$ cat src/rtl/stack_pkg.sv
`default_nettype none
// +-----------------------------------------------------------------------+
// | Module   : stack_pkg                                                  |
// | Purpose  : Shared widths, FSM states and op decode for the LIFO stack |
// | Revision : 1.0 - initial release                                      |
// +-----------------------------------------------------------------------+
package stack_pkg;

    localparam int c_data_w = 16;
    localparam int c_depth  = 16;

    typedef enum logic [0:0] {
        ST_RUN   = 1'b0,
        ST_ERROR = 1'b1
    } state_t;

    // Encoding is literally {push, pop}
    typedef enum logic [1:0] {
        OP_NOP     = 2'b00,
        OP_POP     = 2'b01,
        OP_PUSH    = 2'b10,
        OP_REPLACE = 2'b11
    } op_t;

    function automatic op_t decode_op(input logic push, input logic pop);
        return op_t'({push, pop});
    endfunction

endpackage
`default_nettype wire

$ cat src/rtl/stack_unit_if.sv
`default_nettype none
// +-----------------------------------------------------------------------+
// | Module   : stack_unit_if                                              |
// | Purpose  : Control-unit <-> operand stack strobes and status bundle   |
// | Revision : 1.0 - initial release                                      |
// +-----------------------------------------------------------------------+
interface stack_unit_if
    import stack_pkg::*;
#(
    parameter int DATA_W = c_data_w,
    parameter int CNT_W  = $clog2(c_depth) + 1
);
    logic              push;
    logic              pop;
    logic [DATA_W-1:0] data_in;
    logic              clear_err;
    logic [DATA_W-1:0] top;
    logic [DATA_W-1:0] nos;
    logic              nos_valid;
    logic [CNT_W-1:0]  count;
    logic              empty;
    logic              full;
    logic              overflow;
    logic              underflow;
    logic              err;

    modport master (
        output push, pop, data_in, clear_err,
        input  top, nos, nos_valid, count, empty, full, overflow, underflow, err
    );

    modport slave (
        input  push, pop, data_in, clear_err,
        output top, nos, nos_valid, count, empty, full, overflow, underflow, err
    );

endinterface
`default_nettype wire

$ cat src/rtl/stack_regfile.sv
`default_nettype none
// +-----------------------------------------------------------------------+
// | Module   : stack_regfile                                              |
// | Purpose  : Stack storage, 1 write / 2 async read ports. Second read   |
// |            port exists only when STACK_PEEK2_EN is defined.           |
// | Revision : 1.0 - initial release                                      |
// +-----------------------------------------------------------------------+
module stack_regfile
    import stack_pkg::*;
#(
    parameter int DATA_W = c_data_w,
    parameter int DEPTH  = c_depth,
    parameter int ADDR_W = $clog2(DEPTH)
) (
    input  wire logic              clock,
    input  wire logic              we,
    input  wire logic [ADDR_W-1:0] waddr,
    input  wire logic [DATA_W-1:0] wdata,
    input  wire logic [ADDR_W-1:0] raddr0,
    input  wire logic [ADDR_W-1:0] raddr1,
    output logic      [DATA_W-1:0] rdata0,
    output logic      [DATA_W-1:0] rdata1
);

    // Contents are intentionally not reset; occupancy alone defines validity
    logic [DATA_W-1:0] r_mem [DEPTH];

    always_ff @(posedge clock) begin
        if (we) begin
            r_mem[waddr] <= wdata;
        end
    end

    assign rdata0 = r_mem[raddr0];

`ifdef STACK_PEEK2_EN
    assign rdata1 = r_mem[raddr1];
`else
    logic w_unused_raddr1;
    assign w_unused_raddr1 = ^raddr1;
    assign rdata1          = '0;
`endif

endmodule
`default_nettype wire

$ cat src/rtl/stack_unit.sv
`default_nettype none
// +-----------------------------------------------------------------------+
// | Module   : stack_unit                                                 |
// | Purpose  : Operand LIFO with occupancy, sticky over/underflow and a   |
// |            RUN/ERROR FSM. STACK_PEEK2_EN enables the next-on-stack    |
// |            read port.                                                 |
// | Revision : 1.0 - initial release                                      |
// +-----------------------------------------------------------------------+
module stack_unit
    import stack_pkg::*;
#(
    parameter int DATA_W = c_data_w,
    parameter int DEPTH  = c_depth,
    parameter int CNT_W  = $clog2(DEPTH) + 1
) (
    input  wire logic   clock,
    input  wire logic   reset,
    stack_unit_if.slave bus
);

    localparam int               ADDR_W     = $clog2(DEPTH);
    localparam logic [CNT_W-1:0] C_FULL_CNT = CNT_W'(DEPTH);
    localparam logic [CNT_W-1:0] C_ONE      = CNT_W'(1);

    state_t             r_state;
    state_t             w_state_nxt;
    logic [CNT_W-1:0]   r_count;
    logic [CNT_W-1:0]   w_count_nxt;
    logic               r_overflow;
    logic               w_overflow_nxt;
    logic               r_underflow;
    logic               w_underflow_nxt;

    op_t                w_op;
    logic               w_empty;
    logic               w_full;
    logic               w_we;
    logic [ADDR_W-1:0]  w_waddr;
    logic [ADDR_W-1:0]  w_raddr0;
    logic [ADDR_W-1:0]  w_raddr1;
    logic [DATA_W-1:0]  w_rdata0;
    logic [DATA_W-1:0]  w_rdata1;

    assign w_op     = decode_op(bus.push, bus.pop);
    assign w_empty  = (r_count == '0);
    assign w_full   = (r_count == C_FULL_CNT);
    // Low bits only; the empty/full guards keep the wrapped values unused
    assign w_raddr0 = r_count[ADDR_W-1:0] - ADDR_W'(1);
    assign w_raddr1 = r_count[ADDR_W-1:0] - ADDR_W'(2);

    always_comb begin
        w_state_nxt     = r_state;
        w_count_nxt     = r_count;
        w_overflow_nxt  = r_overflow;
        w_underflow_nxt = r_underflow;
        w_we            = 1'b0;
        w_waddr         = r_count[ADDR_W-1:0];

        unique case (r_state)
            ST_RUN: begin
                if (bus.clear_err) begin
                    w_overflow_nxt  = 1'b0;
                    w_underflow_nxt = 1'b0;
                end
                // Fault assignments come last so they win over clear_err
                unique case (w_op)
                    OP_PUSH: begin
                        if (w_full) begin
                            w_overflow_nxt = 1'b1;
                            w_state_nxt    = ST_ERROR;
                        end else begin
                            w_we        = 1'b1;
                            w_count_nxt = r_count + C_ONE;
                        end
                    end
                    OP_POP: begin
                        if (w_empty) begin
                            w_underflow_nxt = 1'b1;
                            w_state_nxt     = ST_ERROR;
                        end else begin
                            w_count_nxt = r_count - C_ONE;
                        end
                    end
                    OP_REPLACE: begin
                        w_we = 1'b1;
                        if (w_empty) begin
                            w_count_nxt     = C_ONE;
                            w_underflow_nxt = 1'b1;
                            w_state_nxt     = ST_ERROR;
                        end else begin
                            w_waddr = w_raddr0;
                        end
                    end
                    default: ;
                endcase
            end
            ST_ERROR: begin
                if (bus.clear_err) begin
                    w_state_nxt     = ST_RUN;
                    w_overflow_nxt  = 1'b0;
                    w_underflow_nxt = 1'b0;
                end
            end
            default: w_state_nxt = ST_RUN;
        endcase
    end

    always_ff @(posedge clock) begin
        if (reset) begin
            r_state     <= ST_RUN;
            r_count     <= '0;
            r_overflow  <= 1'b0;
            r_underflow <= 1'b0;
        end else begin
            r_state     <= w_state_nxt;
            r_count     <= w_count_nxt;
            r_overflow  <= w_overflow_nxt;
            r_underflow <= w_underflow_nxt;
        end
    end

    stack_regfile #(
        .DATA_W (DATA_W),
        .DEPTH  (DEPTH),
        .ADDR_W (ADDR_W)
    ) u_regfile (
        .clock  (clock),
        .we     (w_we & ~reset),
        .waddr  (w_waddr),
        .wdata  (bus.data_in),
        .raddr0 (w_raddr0),
        .raddr1 (w_raddr1),
        .rdata0 (w_rdata0),
        .rdata1 (w_rdata1)
    );

    assign bus.top       = w_empty ? '0 : w_rdata0;
    assign bus.count     = r_count;
    assign bus.empty     = w_empty;
    assign bus.full      = w_full;
    assign bus.overflow  = r_overflow;
    assign bus.underflow = r_underflow;
    assign bus.err       = (r_state == ST_ERROR);

`ifdef STACK_PEEK2_EN
    logic w_nos_valid;
    assign w_nos_valid   = (r_count >= CNT_W'(2));
    assign bus.nos_valid = w_nos_valid;
    assign bus.nos       = w_nos_valid ? w_rdata1 : '0;
`else
    logic w_unused_rdata1;
    assign w_unused_rdata1 = ^w_rdata1;
    assign bus.nos_valid   = 1'b0;
    assign bus.nos         = '0;
`endif

endmodule
`default_nettype wire

$ cat src/flat_wrapper.sv
// flat-port wrapper written by rule: the top's interface ports become plain ports
module stack_unit_flat import stack_pkg::*;
#(
    parameter int DATA_W = c_data_w,
    parameter int DEPTH  = c_depth,
    parameter int CNT_W  = $clog2(DEPTH) + 1
)
  (clock, reset, bus_push, bus_pop, bus_data_in, bus_clear_err, bus_top, bus_nos, bus_nos_valid, bus_count, bus_empty, bus_full, bus_overflow, bus_underflow, bus_err);
  stack_unit_if #(.DATA_W(DATA_W), .CNT_W(CNT_W)) bus_i ();
  input  wire logic clock;
  input  wire logic reset;
  input wire logic [$bits(bus_i.push)-1:0] bus_push;
  input wire logic [$bits(bus_i.pop)-1:0] bus_pop;
  input wire logic [$bits(bus_i.data_in)-1:0] bus_data_in;
  input wire logic [$bits(bus_i.clear_err)-1:0] bus_clear_err;
  output wire logic [$bits(bus_i.top)-1:0] bus_top;
  output wire logic [$bits(bus_i.nos)-1:0] bus_nos;
  output wire logic [$bits(bus_i.nos_valid)-1:0] bus_nos_valid;
  output wire logic [$bits(bus_i.count)-1:0] bus_count;
  output wire logic [$bits(bus_i.empty)-1:0] bus_empty;
  output wire logic [$bits(bus_i.full)-1:0] bus_full;
  output wire logic [$bits(bus_i.overflow)-1:0] bus_overflow;
  output wire logic [$bits(bus_i.underflow)-1:0] bus_underflow;
  output wire logic [$bits(bus_i.err)-1:0] bus_err;
  assign bus_i.push = bus_push;
  assign bus_i.pop = bus_pop;
  assign bus_i.data_in = bus_data_in;
  assign bus_i.clear_err = bus_clear_err;
  assign bus_top = bus_i.top;
  assign bus_nos = bus_i.nos;
  assign bus_nos_valid = bus_i.nos_valid;
  assign bus_count = bus_i.count;
  assign bus_empty = bus_i.empty;
  assign bus_full = bus_i.full;
  assign bus_overflow = bus_i.overflow;
  assign bus_underflow = bus_i.underflow;
  assign bus_err = bus_i.err;
  stack_unit #(.DATA_W(DATA_W), .DEPTH(DEPTH), .CNT_W(CNT_W)) u_core (.clock(clock), .reset(reset), .bus(bus_i));
endmodule
$ cat config.mk
export PLATFORM = ihp-sg13g2
export DESIGN_NAME = stack_unit_flat
export DESIGN_NICKNAME = d
export VERILOG_FILES = /design/src/rtl/stack_pkg.sv /design/src/rtl/stack_unit_if.sv /design/src/rtl/stack_regfile.sv /design/src/rtl/stack_unit.sv /design/src/flat_wrapper.sv
export SDC_FILE = /design/constraint.sdc
export NUM_CORES = 1
export LEC_CHECK = 0
export BUFFER_PORTS_ARGS = -buffer_cell sg13g2_buf_2
export CAP_MARGIN = 10
export CORE_UTILIZATION = 55
export CTS_BUF_LIST = sg13g2_buf_8
export CTS_CLUSTER_SIZE = 4
export DETAILED_ROUTE_END_ITERATION = 10
export PLACE_DENSITY_LB_ADDON = 0.2
export SLEW_MARGIN = 25
export SYNTH_ARGS = -nofsm -noshare
export SYNTH_HDL_FRONTEND = slang
export SYNTH_SLANG_ARGS = --single-unit
$ cat constraint.sdc
create_clock -name clock -period 1.65 [get_ports clock]
set_input_delay 0.165 -clock clock [delete_from_list [all_inputs] [get_ports clock]]
set_output_delay 0.165 -clock clock [all_outputs]
set_load 0.01 [all_outputs]
After elaboration in Yosys (flattened, before gate mapping)
Memories as Yosys holds them, arrays and structs flattened.
Index checks and enable logic that the tools add are counted.
- logic and storage cells: 48
- memories kept: 1
- bits of input ports: 21
- flip-flop bits (word level): 8
- output and inout bits: 43
- memory bits (writable): 256
- bitwise gates (word level): 3
- $add $sub $neg: 3
- muxes and demuxes: 26
- reductions and logical operators: 4
- eq/ne operators: 7
- memory list (name ; words ; width ; rd ports ; clocked after Yosys merged registers in ; wr ports ; line ; text):
    u_core.u_regfile.r_mem ; 16 ; 16 ; 1 ; 0 ; 1 ; stack_regfile.sv:26 ; logic [DATA_W-1:0] r_mem [DEPTH];
- operators with widths (cell ; number):
    two-way mux 16 bit ; 1
    two-way mux 5 bit ; 3
    one-hot mux 5 bit (3 select lines) ; 1
    two-way mux 1 bit ; 13
    two-way mux 4 bit ; 3
    one-hot mux 1 bit (2 select lines) ; 5
    adder 5 x 1 -> 5 bit, second input constant ; 1
    == test 5 bit, second input constant ; 1
    zero test 5 bit ; 1
    AND reduction 5 bit ; 1
    subtractor 5 x 1 -> 5 bit, second input constant ; 1
    == test 2 bit, second input constant ; 2
    inequality test 2 bit, second input constant ; 2
    subtractor 4 x 1 -> 4 bit, second input constant ; 1
    nonzero test 3 bit ; 1
    == test 2 x 1 -> 1 bit, second input constant ; 1
    inequality test 2 x 1 -> 1 bit, second input constant ; 1
    NOT 1 bit ; 2
    OR reduction 2 bit ; 1
    AND 1 bit ; 1

Depth between registers and ports, before layout
Gate-level depths: netlist of the first run.
- depth in word-level cells: 7
- depth in mapped cells: 9
- depth with buffers taken out: 6

Modules after synthesis
Synthesis of the first run repeated with hierarchy kept, for this count alone.
- cell total of the unflattened synthesis: 884
- area total of the unflattened synthesis: 23507.9 µm²
- modules (own cells, without submodules) (module ; cells an instance ; area an instance (µm²) ; seq. area each (µm²) ; times used):
    stack_regfile ; 757 ; 21880.5 ; 12541.1 ; 1
    stack_unit ; 127 ; 1627.5 ; 391.9 ; 1

Worst setup path after synthesis of the first run
No wires, ideal clock.
- kind: register to output
- from: reg u_core.r_count[0] (netlist: u_core.bus.count[0])
- to: out bus_top[11]
- slack: 202 ps
- stages on the path, launching flop included: 7
- data required time: 1485 ps
- data arrival time: 1283 ps
- buffers on the path: 3
- cells stage by stage: dfrbpq_1 > buf_4 > buf_8 > buf_1 > mux4_1 > mux4_1 > and2_1
- cells in the longest elaborated chain, start to end: 3
- elaborated cells between the ends (all ways): 4
- those cells by class: add/sub: 1; mux: 1; reduce/logical: 1; memory: 1
- RTL lines (element ; line ; text):
    from (decl) ; stack_unit.sv:27 ; logic [CNT_W-1:0] r_count;
    from (signal assigned) ; stack_unit.sv:116 ; r_count <= w_count_nxt;
    subtractor 4 x 1 -> 4 bit ; stack_unit.sv:48 ; assign w_raddr0 = r_count[ADDR_W-1:0] - ADDR_W'(1);
    memory (16 x 16 bit) ; n/a ;
    two-way mux 16 bit (*) ; stack_unit.sv:137 ; assign bus.top = w_empty ? '0 : w_rdata0;
    to (decl) ; flat_wrapper.sv:16 ; output wire logic [$bits(bus_i.top)-1:0] bus_top;
Mark *: on every way between the ends. The rest lies on a longest branch, timed or not.

Worst setup path in the final report of the first run
- from: reg u_core.r_count[1] (netlist: u_core.bus.count[1])
- to: out bus_top[15]
The elaborated chain is that of the path after synthesis.

==> run summary, run 1 <==
The worst setup slack for register-to-register paths came out at -0.02 ns. The worst hold path terminates at u_core.u_regfile.r_mem[8][9]. The core area is 0.0424 mm^2. The endpoint identified for the worst register-to-register timing path is u_core.u_regfile.r_mem[15][15]. The initial core utilization is 56.3%.

The post-DP HPWL came out at 33,000 um. The startpoint identified for the worst register-to-register timing path is u_core.bus.count[0]. Counting the fill cells in the layout gives 1,810. The leakage power figure is 1030 nW. The wire length per cell after detailed routing is 31.4 um. Setup repair after global routing could not meet its margin everywhere. The worst-case reg-to-reg path depth came out at 10.

Leaving out fill and tap cells, the most frequent cells in the layout are sg13g2_mux2_1, sg13g2_tiehi, sg13g2_dfrbpq_1. The vias after detailed routing came out at 8,937. The mux cell area share after synthesis came out at 29.2%. The level count of the clock H-tree is 4. The most heavily used metal layer in global routing is Metal2.

The post-layout instance area came out at 0.0295 mm^2. The pin count of the biggest net entering global routing came out at 17. The routed wire length came out at roughly 47,000 um. The critical path is of the flop to output pin type. The mean post-synth cell area is between 20 and 25 um^2.

The flow inserted 0 tap cells. The tool flagged a number of max-cap violations equal to 0. The die footprint came out at a little under 0.06 mm^2. The number of storage elements in the synthesis netlist is 264. The Metal3 track demand over resource in global routing is between 10% and 20%. Walking the worst path, the cells encountered are buf_8, buf_16, mux2_1, o21ai_1, buf_1, nor2_1, nor4_2, a221oi_1, buf_2. CTS saw 264 sinks. The clock insertion delay at the later pin of the skew report is 0.33 ns. The final number of max-transition violations is 0.

The number of clock buffers inserted by TritonCTS is 83. The total placed cells including tap cells came out at between 1,000 and 1,500. The worst hold path begins at bus_data_in[9]. For this run, the number of standard cells in the final layout without fillers is approximately 1,500.

The CTS tree is done. The final critical path time including I/O delays and setup is between 1.5 and 2 ns. The CTS root buffer is sg13g2_buf_8. At the pin with the least slew margin, the transition time is 0.358 ns. The worst hold slack came out at 0.0306 ns. The power density over cell area is just under 700 mW/mm^2. Row generation in the floorplan step produced 54 rows. The summed instance area of the synthesized netlist is between 0.02 and 0.025 mm^2. The final count of hold timing violations was 0. The count of boundary I/O pins came out at 64.

The quantity of hold-fixing buffers added after cts is 0. The library cell used most frequently in the layout, excluding fill and tap cells, is sg13g2_mux2_1. In this run the worst path has a maximum fanout of 7.

The largest buffer count on any clock path came out at 3. The total of buffers placed on input and output ports is 46. The height of the chip came out at between 200 and 250 um. The net count of the finished layout is between 1,500 and 2,000. The post-layout worst setup margin came out at -0.0593 ns.

The distinct cell type count of the synthesized netlist came out at 37. The detailed-route DRC error count came out at 0. The relative slew slack came out at 85.7%. The data required time of the critical path came out at roughly 1.5 ns. The number of max-fanout violations in the final report came out at 1. The synthesized netlist devotes 0.122% of its cell area to XOR and XNOR gates.

The global-route wire length before repair is 70,100 um. Timing analysis after detailed placement gives a worst setup slack of -0.0280 ns. In this run, the number of DRC markers left after iteration 0 of detailed routing was between 400 and 500.

Clock-pin slew was measured on the worst setup and hold paths at around 0.030 ns. The via count of the first global-routing pass came out at 9,425. The slowest library cell on the worst path is sg13g2_dfrbpq_2. The last weighted congestion value of the routability-driven placer came out at 0.466. The worst vdd rail ir drop is approximately 12,000 uV.

The routing usage on Metal4 is less than 1%. The synthesized-area fraction occupied by ao, oa, aoi and oai cells is 3.82%. In this run the remaining antenna-violating nets after routing total 0. For this run, the slowest stage of the critical path takes 0.21 ns. The relative area change from synthesis to final layout is 23.6%.

The kind of path behind the tightest hold check is primary input to flop. The global-route track usage on Metal2 came out at 25.7%. Summed over all layers, the global routing overflow is 0.

The final reports fail on max-fanout violations, negative setup slack. For the final database, setup skew stands at 0.00972 ns. In the final layout, the share of cells above drive strength 1 is 17.9%. The yosys synthesis warning count came out at 1. The overall fraction of global-route tracks in use is 10.5%. After detailed routing, the number of vias per cell comes to 5.98. The number of antenna violations at the first check in global routing is 0. The pre-antenna-repair detailed-routing pass consisted of 4 iterations. The number of instances in the synthesized netlist came out at 1,007. Derived from the worst setup path, the maximum achievable clock frequency is approximately 0.6 GHz. The share of synthesized area occupied by flip-flops and latches came out at 54.1%. In the finished design, the share of the clock period the worst path needs comes to 104%. The number of antenna cells inserted came out at 0. The endpoint arrival time on the critical path is 1.54 ns.

The area fraction in and, or, nand and nor cells after synthesis is 6.74%. STA classifies the critical path endpoint as an output pin. Setup violations remaining at the end of the flow were counted as 21.

By area, the combinational part of the netlist is dominated by multiplexers. The most used flip-flop cell after synthesis is sg13g2_dfrbpq_1. The flow ran to the end, but the final reports show violations. The standard cell area after detailed placement is 0.0264 mm^2. The worst hold path was traced through 2 stages.

From left edge to right edge, the die measures 243 um. The worst setup path is launched from a flop.
## final cells by class
cell class / count / area, um^2 / area share [%]
sequential: 264 / 12900 / 43.8
multi-input combinational: 603 / 9630 / 32.6
clock buffer: 97 / 2290 / 7.75
inverter: 10 / 68.9 / 0.233
tie: 281 / 2040 / 6.91
timing repair buffer: 239 / 2570 / 8.69
## kinds of logic (layout without fill, tap and decap cells)
logic type	Yosys count	count (layout)
multiplexers	334	334
other	2	281
flip-flops	264	264
buffers and inverters	138	346
AO/OA/AOI/OAI	90	90
XOR/XNOR	2	2
AND/OR/NAND/NOR	177	177
## power by group
| group | switching, mW | total [mW] | internal (mW) |
|---|---|---|---|
| clock | 2.12 | 6.41 | 4.28 |
| sequential | 0.426 | 10.8 | 10.4 |
| combinational | 1.20 | 3.00 | 1.80 |
## critical path: cells and delay by family (launching register included)
kind	cells	cell delay (ns)
buffers and inverters	4	0.42
AO/OA/AOI/OAI	2	0.23
flip-flops	1	0.21
AND/OR/NAND/NOR	2	0.19
multiplexers	1	0.16
## worst max-delay path by stage
stage,slack (ns),from,endpoint,cells after the start
2_1_floorplan,0.20,u_core.bus.count[0],bus_top[11],6
3_3_place_gp,-0.02,u_core.bus.err,u_core.u_regfile.r_mem[12][12],7
3_5_place_dp,-0.03,bus_push,u_core.u_regfile.r_mem[6][3],8
4_1_cts,-0.08,u_core.bus.count[1],bus_top[2],9
5_1_grt,-0.18,u_core.bus.count[1],bus_top[15],9
6_report,-0.06,u_core.bus.count[1],bus_top[15],9
## synth_stat cells (2+ instances only)
master	count	area (um^2)
sg13g2_buf_16	2	90.7
sg13g2_a21oi_1	27	245
sg13g2_or2_1	4	36.3
sg13g2_nor2b_1	14	127
sg13g2_nand3_1	26	236
sg13g2_nand3b_1	12	152
sg13g2_or3_1	7	88.9
sg13g2_o21ai_1	31	281
sg13g2_inv_1	7	38.1
sg13g2_nor2_2	2	21.8
sg13g2_mux2_1	288	5230
sg13g2_and2_1	12	109
sg13g2_nand2b_1	29	263
sg13g2_buf_4	22	319
sg13g2_buf_8	8	189
sg13g2_nor2_1	33	240
sg13g2_a221oi_1	8	116
sg13g2_buf_1	69	501
sg13g2_a21o_1	4	50.8
sg13g2_nor4_1	2	21.8
sg13g2_mux4_1	46	1750
sg13g2_buf_2	27	245
sg13g2_a22oi_1	19	206
sg13g2_dfrbpq_1	264	12900
sg13g2_inv_4	2	21.8
sg13g2_nand2_1	25	181
sg13g2_nor4_2	2	43.5
sg13g2_nor3_1	6	54.4
## what timing repair did
item	CTS	global route
gates cloned	0	0
pin swaps	9	12
endpoints found under the setup margin	32	98
setup buffers	18	14
hold endpoints to repair	0	0
resized for setup	73	35
## state kept, by name, summed over array words and instances, names as in the netlist
| register | count |
|---|---|
| u_core.bus.count | 5 |
| u_core.bus.err | 1 |
| u_core.bus.underflow | 1 |
| u_core.bus.overflow | 1 |
| u_core.u_regfile.r_mem | 256 |
## through the flow
step,setup TNS (ns),util (%),power [mW]
2_1_floorplan,0,-,12.8
3_3_place_gp,-0.136,62.2,13.5
3_5_place_dp,-0.180,62.2,13.5
4_1_cts,-0.633,69.0,20.1
5_1_grt,-3.02,69.6,20.8
6_report,-0.404,69.6,20.2
## per-layer routing
layer   vias to the layer above  wire length (um)
Metal1                     4534                 -
Metal2                     4159             24500
Metal3                      244             20900
Metal4                        0              1520
Metal5                        -                 0
Power figures use the tool's default switching activity.
==> run 2, diff against run 1 <==
--- a/config.mk
+++ b/config.mk
@@ -5,12 +5,12 @@
 export SDC_FILE = /design/constraint.sdc
 export NUM_CORES = 1
 export LEC_CHECK = 0
-export BUFFER_PORTS_ARGS = -buffer_cell sg13g2_buf_2
 export CAP_MARGIN = 10
 export CORE_UTILIZATION = 55
 export CTS_BUF_LIST = sg13g2_buf_8
 export CTS_CLUSTER_SIZE = 4
 export DETAILED_ROUTE_END_ITERATION = 10
+export DONT_BUFFER_PORTS = 1
 export PLACE_DENSITY_LB_ADDON = 0.2
 export SLEW_MARGIN = 25
 export SYNTH_ARGS = -nofsm -noshare
==> run 2 against run 1 <==
The run still ends with max-fanout violations, negative setup slack unresolved. Critical path depth fell by 2. Clock-buffer cell count did not move. Fmax rose by 1.3%. Routed wire length rose by 0.12%. Hold slack improved by 0.0067 ns. First-iteration DRC count rose by 11%. Flip-flop and latch count did not move. Via count fell by 2.2%. Die area did not move. Register-to-register slack improved by 0.05 ns. Combinational power fell by 2%. Critical path type unchanged. Critical endpoint is now bus_top[6].
==> run summary, run 2 (synthesis results as in run 1) <==
The flow ran to the end, but the final reports show violations. The final reports fail on max-fanout violations, negative setup slack. The count of inserted tapcells came to 0 (unchanged). The count of boundary I/O pins came out at 64 (unchanged).

The worst vdd rail ir drop came out at 8460 uV (-30%). The number of max-fanout violations in the final report is 1 (unchanged). The number of nets still failing antenna checks after routing came out at 0 (unchanged). The height of the chip was 243 um (unchanged). The data required time of the critical path came out at 1.48 ns (about the same). The multi-input logic area is 0.00961 mm^2 (-0.19%). The via count of the first global-routing pass came out at 8,969 (-4.8%). From synthesis to final layout, the design area changed by 22.9%. The post-DP HPWL was 32,100 um (-2.7%). The relative slew slack came out at 87.9% (+2.2 points).

The vias per cell came to 6.00 (+0.35%). The die footprint came out at 0.0593 mm^2 (unchanged). The final period utilization is 102% (-1.3 points).

The overall fraction of global-route tracks in use was 10.2% (-0.24 points). The critical path's largest stage delay came out at 0.23 ns (+0.02 ns). The pin count of the biggest net entering global routing is 17 (unchanged). The endpoint arrival time on the critical path came out at 1.52 ns (-0.02 ns). The detailed-routed wire length on Metal3 came out at 21,200 um (+1.8%). The floorplan die width came out at 243 um (unchanged). The kind of path behind the tightest hold check is primary input to flop. The clock insertion delay at the later pin of the skew report is 0.33 ns (about the same). The residual overflow from global routing is 0 (unchanged). The post-layout worst setup margin came out at -0.0377 ns (+0.0216 ns). The launching element type of the critical path is a flop. The detailed-route DRC error count came to 0 (unchanged). Clock tree synthesis selected as its root buffer the cell sg13g2_buf_8.

The total routed wire length on the Metal2 layer is 23,900 um (-2.6%). The maximum clock skew at final layout is 0.00862 ns (-0.00109 ns). For this design, the slowest cell found on the critical path is sg13g2_dfrbpq_2. The vias after detailed routing came out at 8,740 (-2.2%). Setup repair after global routing could not meet its margin everywhere. The final setup violation count is 5 (-76%). The final critical path time including I/O delays and setup is 1.69 ns (-0.0216 ns).

The fraction of layout cells with a size suffix above 1 came out at 14.7% (-3.2 points). The critical path goes through buf_1, nor3_2, buf_4, and2_2, a21oi_1, or3_1, a21oi_2. The first-pass iteration count of the detailed router was 4 (unchanged). The endpoint type of the worst setup path is an output pin.

The flip-flop count of the largest register, all copies and words added came out at 256 (unchanged). The final count of hold timing violations came out at 0 (unchanged). The register with the highest flop count is u_core.u_regfile.r_mem. The level count of the clock H-tree was 4 (unchanged). The largest buffer count on any clock path is 3 (unchanged). The detailed-routed wire length on Metal4 came to 1780 um (+17%). The actual transition at the worst max-transition pin came out at 0.302 ns (-0.0555 ns).

The post-layout instance area is 0.0294 mm^2 (-0.60%). The number of rows in the core area came out at 54 (unchanged). The number of sinks driven by the clock tree came out at 264 (unchanged).

The number of maximum-capacitance constraint violations came out at 0 (unchanged). The clock-pin transition on the worst setup and hold timing paths is 0.03 ns (about the same). The CTS tree is done. Leaving out fill and tap cells, the most frequent cells in the layout are sg13g2_mux2_1, sg13g2_tiehi, sg13g2_dfrbpq_1. The wire length per cell after detailed routing came out at 32.3 um (+2.7%).

The total placed cells including tap cells came out at 1,283 (-6.1%). The count of fill cells added during filler insertion came out at 1,775 (-1.9%). The number of cells in the finished layout apart from fillers is 1,456 (-2.5%). The footprint of the flip-flops and latches is 0.0129 mm^2 (unchanged). The DRC marker count from the first detailed-route iteration is 543 (+11%).

The leakage power figure is 1050 nW (+2.0%). The maximum achievable frequency came out at 0.593 GHz (+1.3%). The routed wire length is 47,000 um (+0.12%). The critical path is of the flop to output pin type. The net count of the finished layout is 1,465 (-2.5%). The last weighted congestion value of the routability-driven placer came out at 0.476 (+2.1%). The number of clock buffers inserted by TritonCTS was 83 (unchanged). The initial core utilization came to 56.3% (unchanged).

The total of buffers placed on input and output ports is 0 (-100%). The global-route wire length before repair is 68,000 um (-3.0%). The number of antenna cells inserted was 0 (unchanged).

The core area is 0.0424 mm^2 (unchanged). The power density over cell area was 685 mW/mm^2 (+0.16%). The library cell used most frequently in the layout, excluding fill and tap cells, is sg13g2_mux2_1. The highest net fanout along the worst path is 8 (+1). The number of antenna violations at the first check in global routing was 0 (unchanged). The final number of max-transition violations was 0 (unchanged). The aggregate negative setup slack is -0.129 ns (+0.275 ns). The standard cell area after detailed placement is 0.0256 mm^2 (-3.0%).
-- run 2: cell types whose count changed in the layout (fill, tap and decap cells not counted), moves of 3 or more --
cell / before / now
sg13g2_a21oi_2: 7 / 4
sg13g2_a21oi_1: 21 / 24
sg13g2_dlygate4sd3_1: 0 / 17
sg13g2_buf_4: 22 / 19
sg13g2_buf_1: 103 / 99
sg13g2_buf_2: 91 / 40
-- run 2: worst max-delay path, delay by kind of cell, from the launching register on --
kind                   cells  cell delay, ns
AND/OR/NAND/NOR            3            0.48
buffers and inverters      2            0.27
flip-flops                 1            0.23
AO/OA/AOI/OAI              2            0.21
-- run 2: cell type report --
class | count | area share [%]
Timing Repair Buffer | 201 | 8.18
Multi-Input combinational cell | 603 | 32.7
Clock buffer | 97 | 7.79
Sequential cell | 264 | 44.1
Tie cell | 281 | 6.95
Inverter | 10 | 0.260
-- run 2: where the power goes --
part / switching, mW / internal [mW]
combinational: 1.17 / 1.76
clock: 2.10 / 4.28
sequential: 0.431 / 10.4
total: 3.70 / 16.4
-- run 2: final timing paths --
path	startpoint	end	slack (ns)	cells past startpoint
max reg2reg	u_core.bus.count[0]	u_core.u_regfile.r_mem[12][1]	0.03	10
min reg2reg	u_core.u_regfile.r_mem[5][2]	u_core.u_regfile.r_mem[5][2]	0.31	1
max	u_core.bus.count[1]	bus_top[6]	-0.04	7
min	reset	u_core.bus.count[2]	0.04	3
-- run 2: metal layers --
metal	part of all wire (%)	track usage, %
Metal5	0.13	0
Metal3	45	16.9
Metal2	51	24.3
Metal4	3.8	0.354
-- run 2: timing repair --
| action | CTS | global route |
|---|---|---|
| pin swaps | 4 | 11 |
| gates resized for setup | 77 | 44 |
| setup endpoints to repair | 27 | 127 |
| setup buffers | 4 | 21 |
| endpoints found under the hold margin | 263 | 0 |
| hold buffers | 17 | 0 |
| cloned | 0 | 0 |
-- run 2: stage by stage --
step	utilization, %	setup WS (ns)	total power, mW	hold slack (ns)
after floorplan	-	0.202	12.8	0.297
after CTS	67.4	-0.0106	19.9	0.0124
final	69.2	-0.0377	20.1	0.0373
after global routing	69.2	-0.137	20.7	0.0302
after detailed placement	60.4	-0.0227	13.3	0.240
after global placement	60.4	-0.00814	13.3	0.236
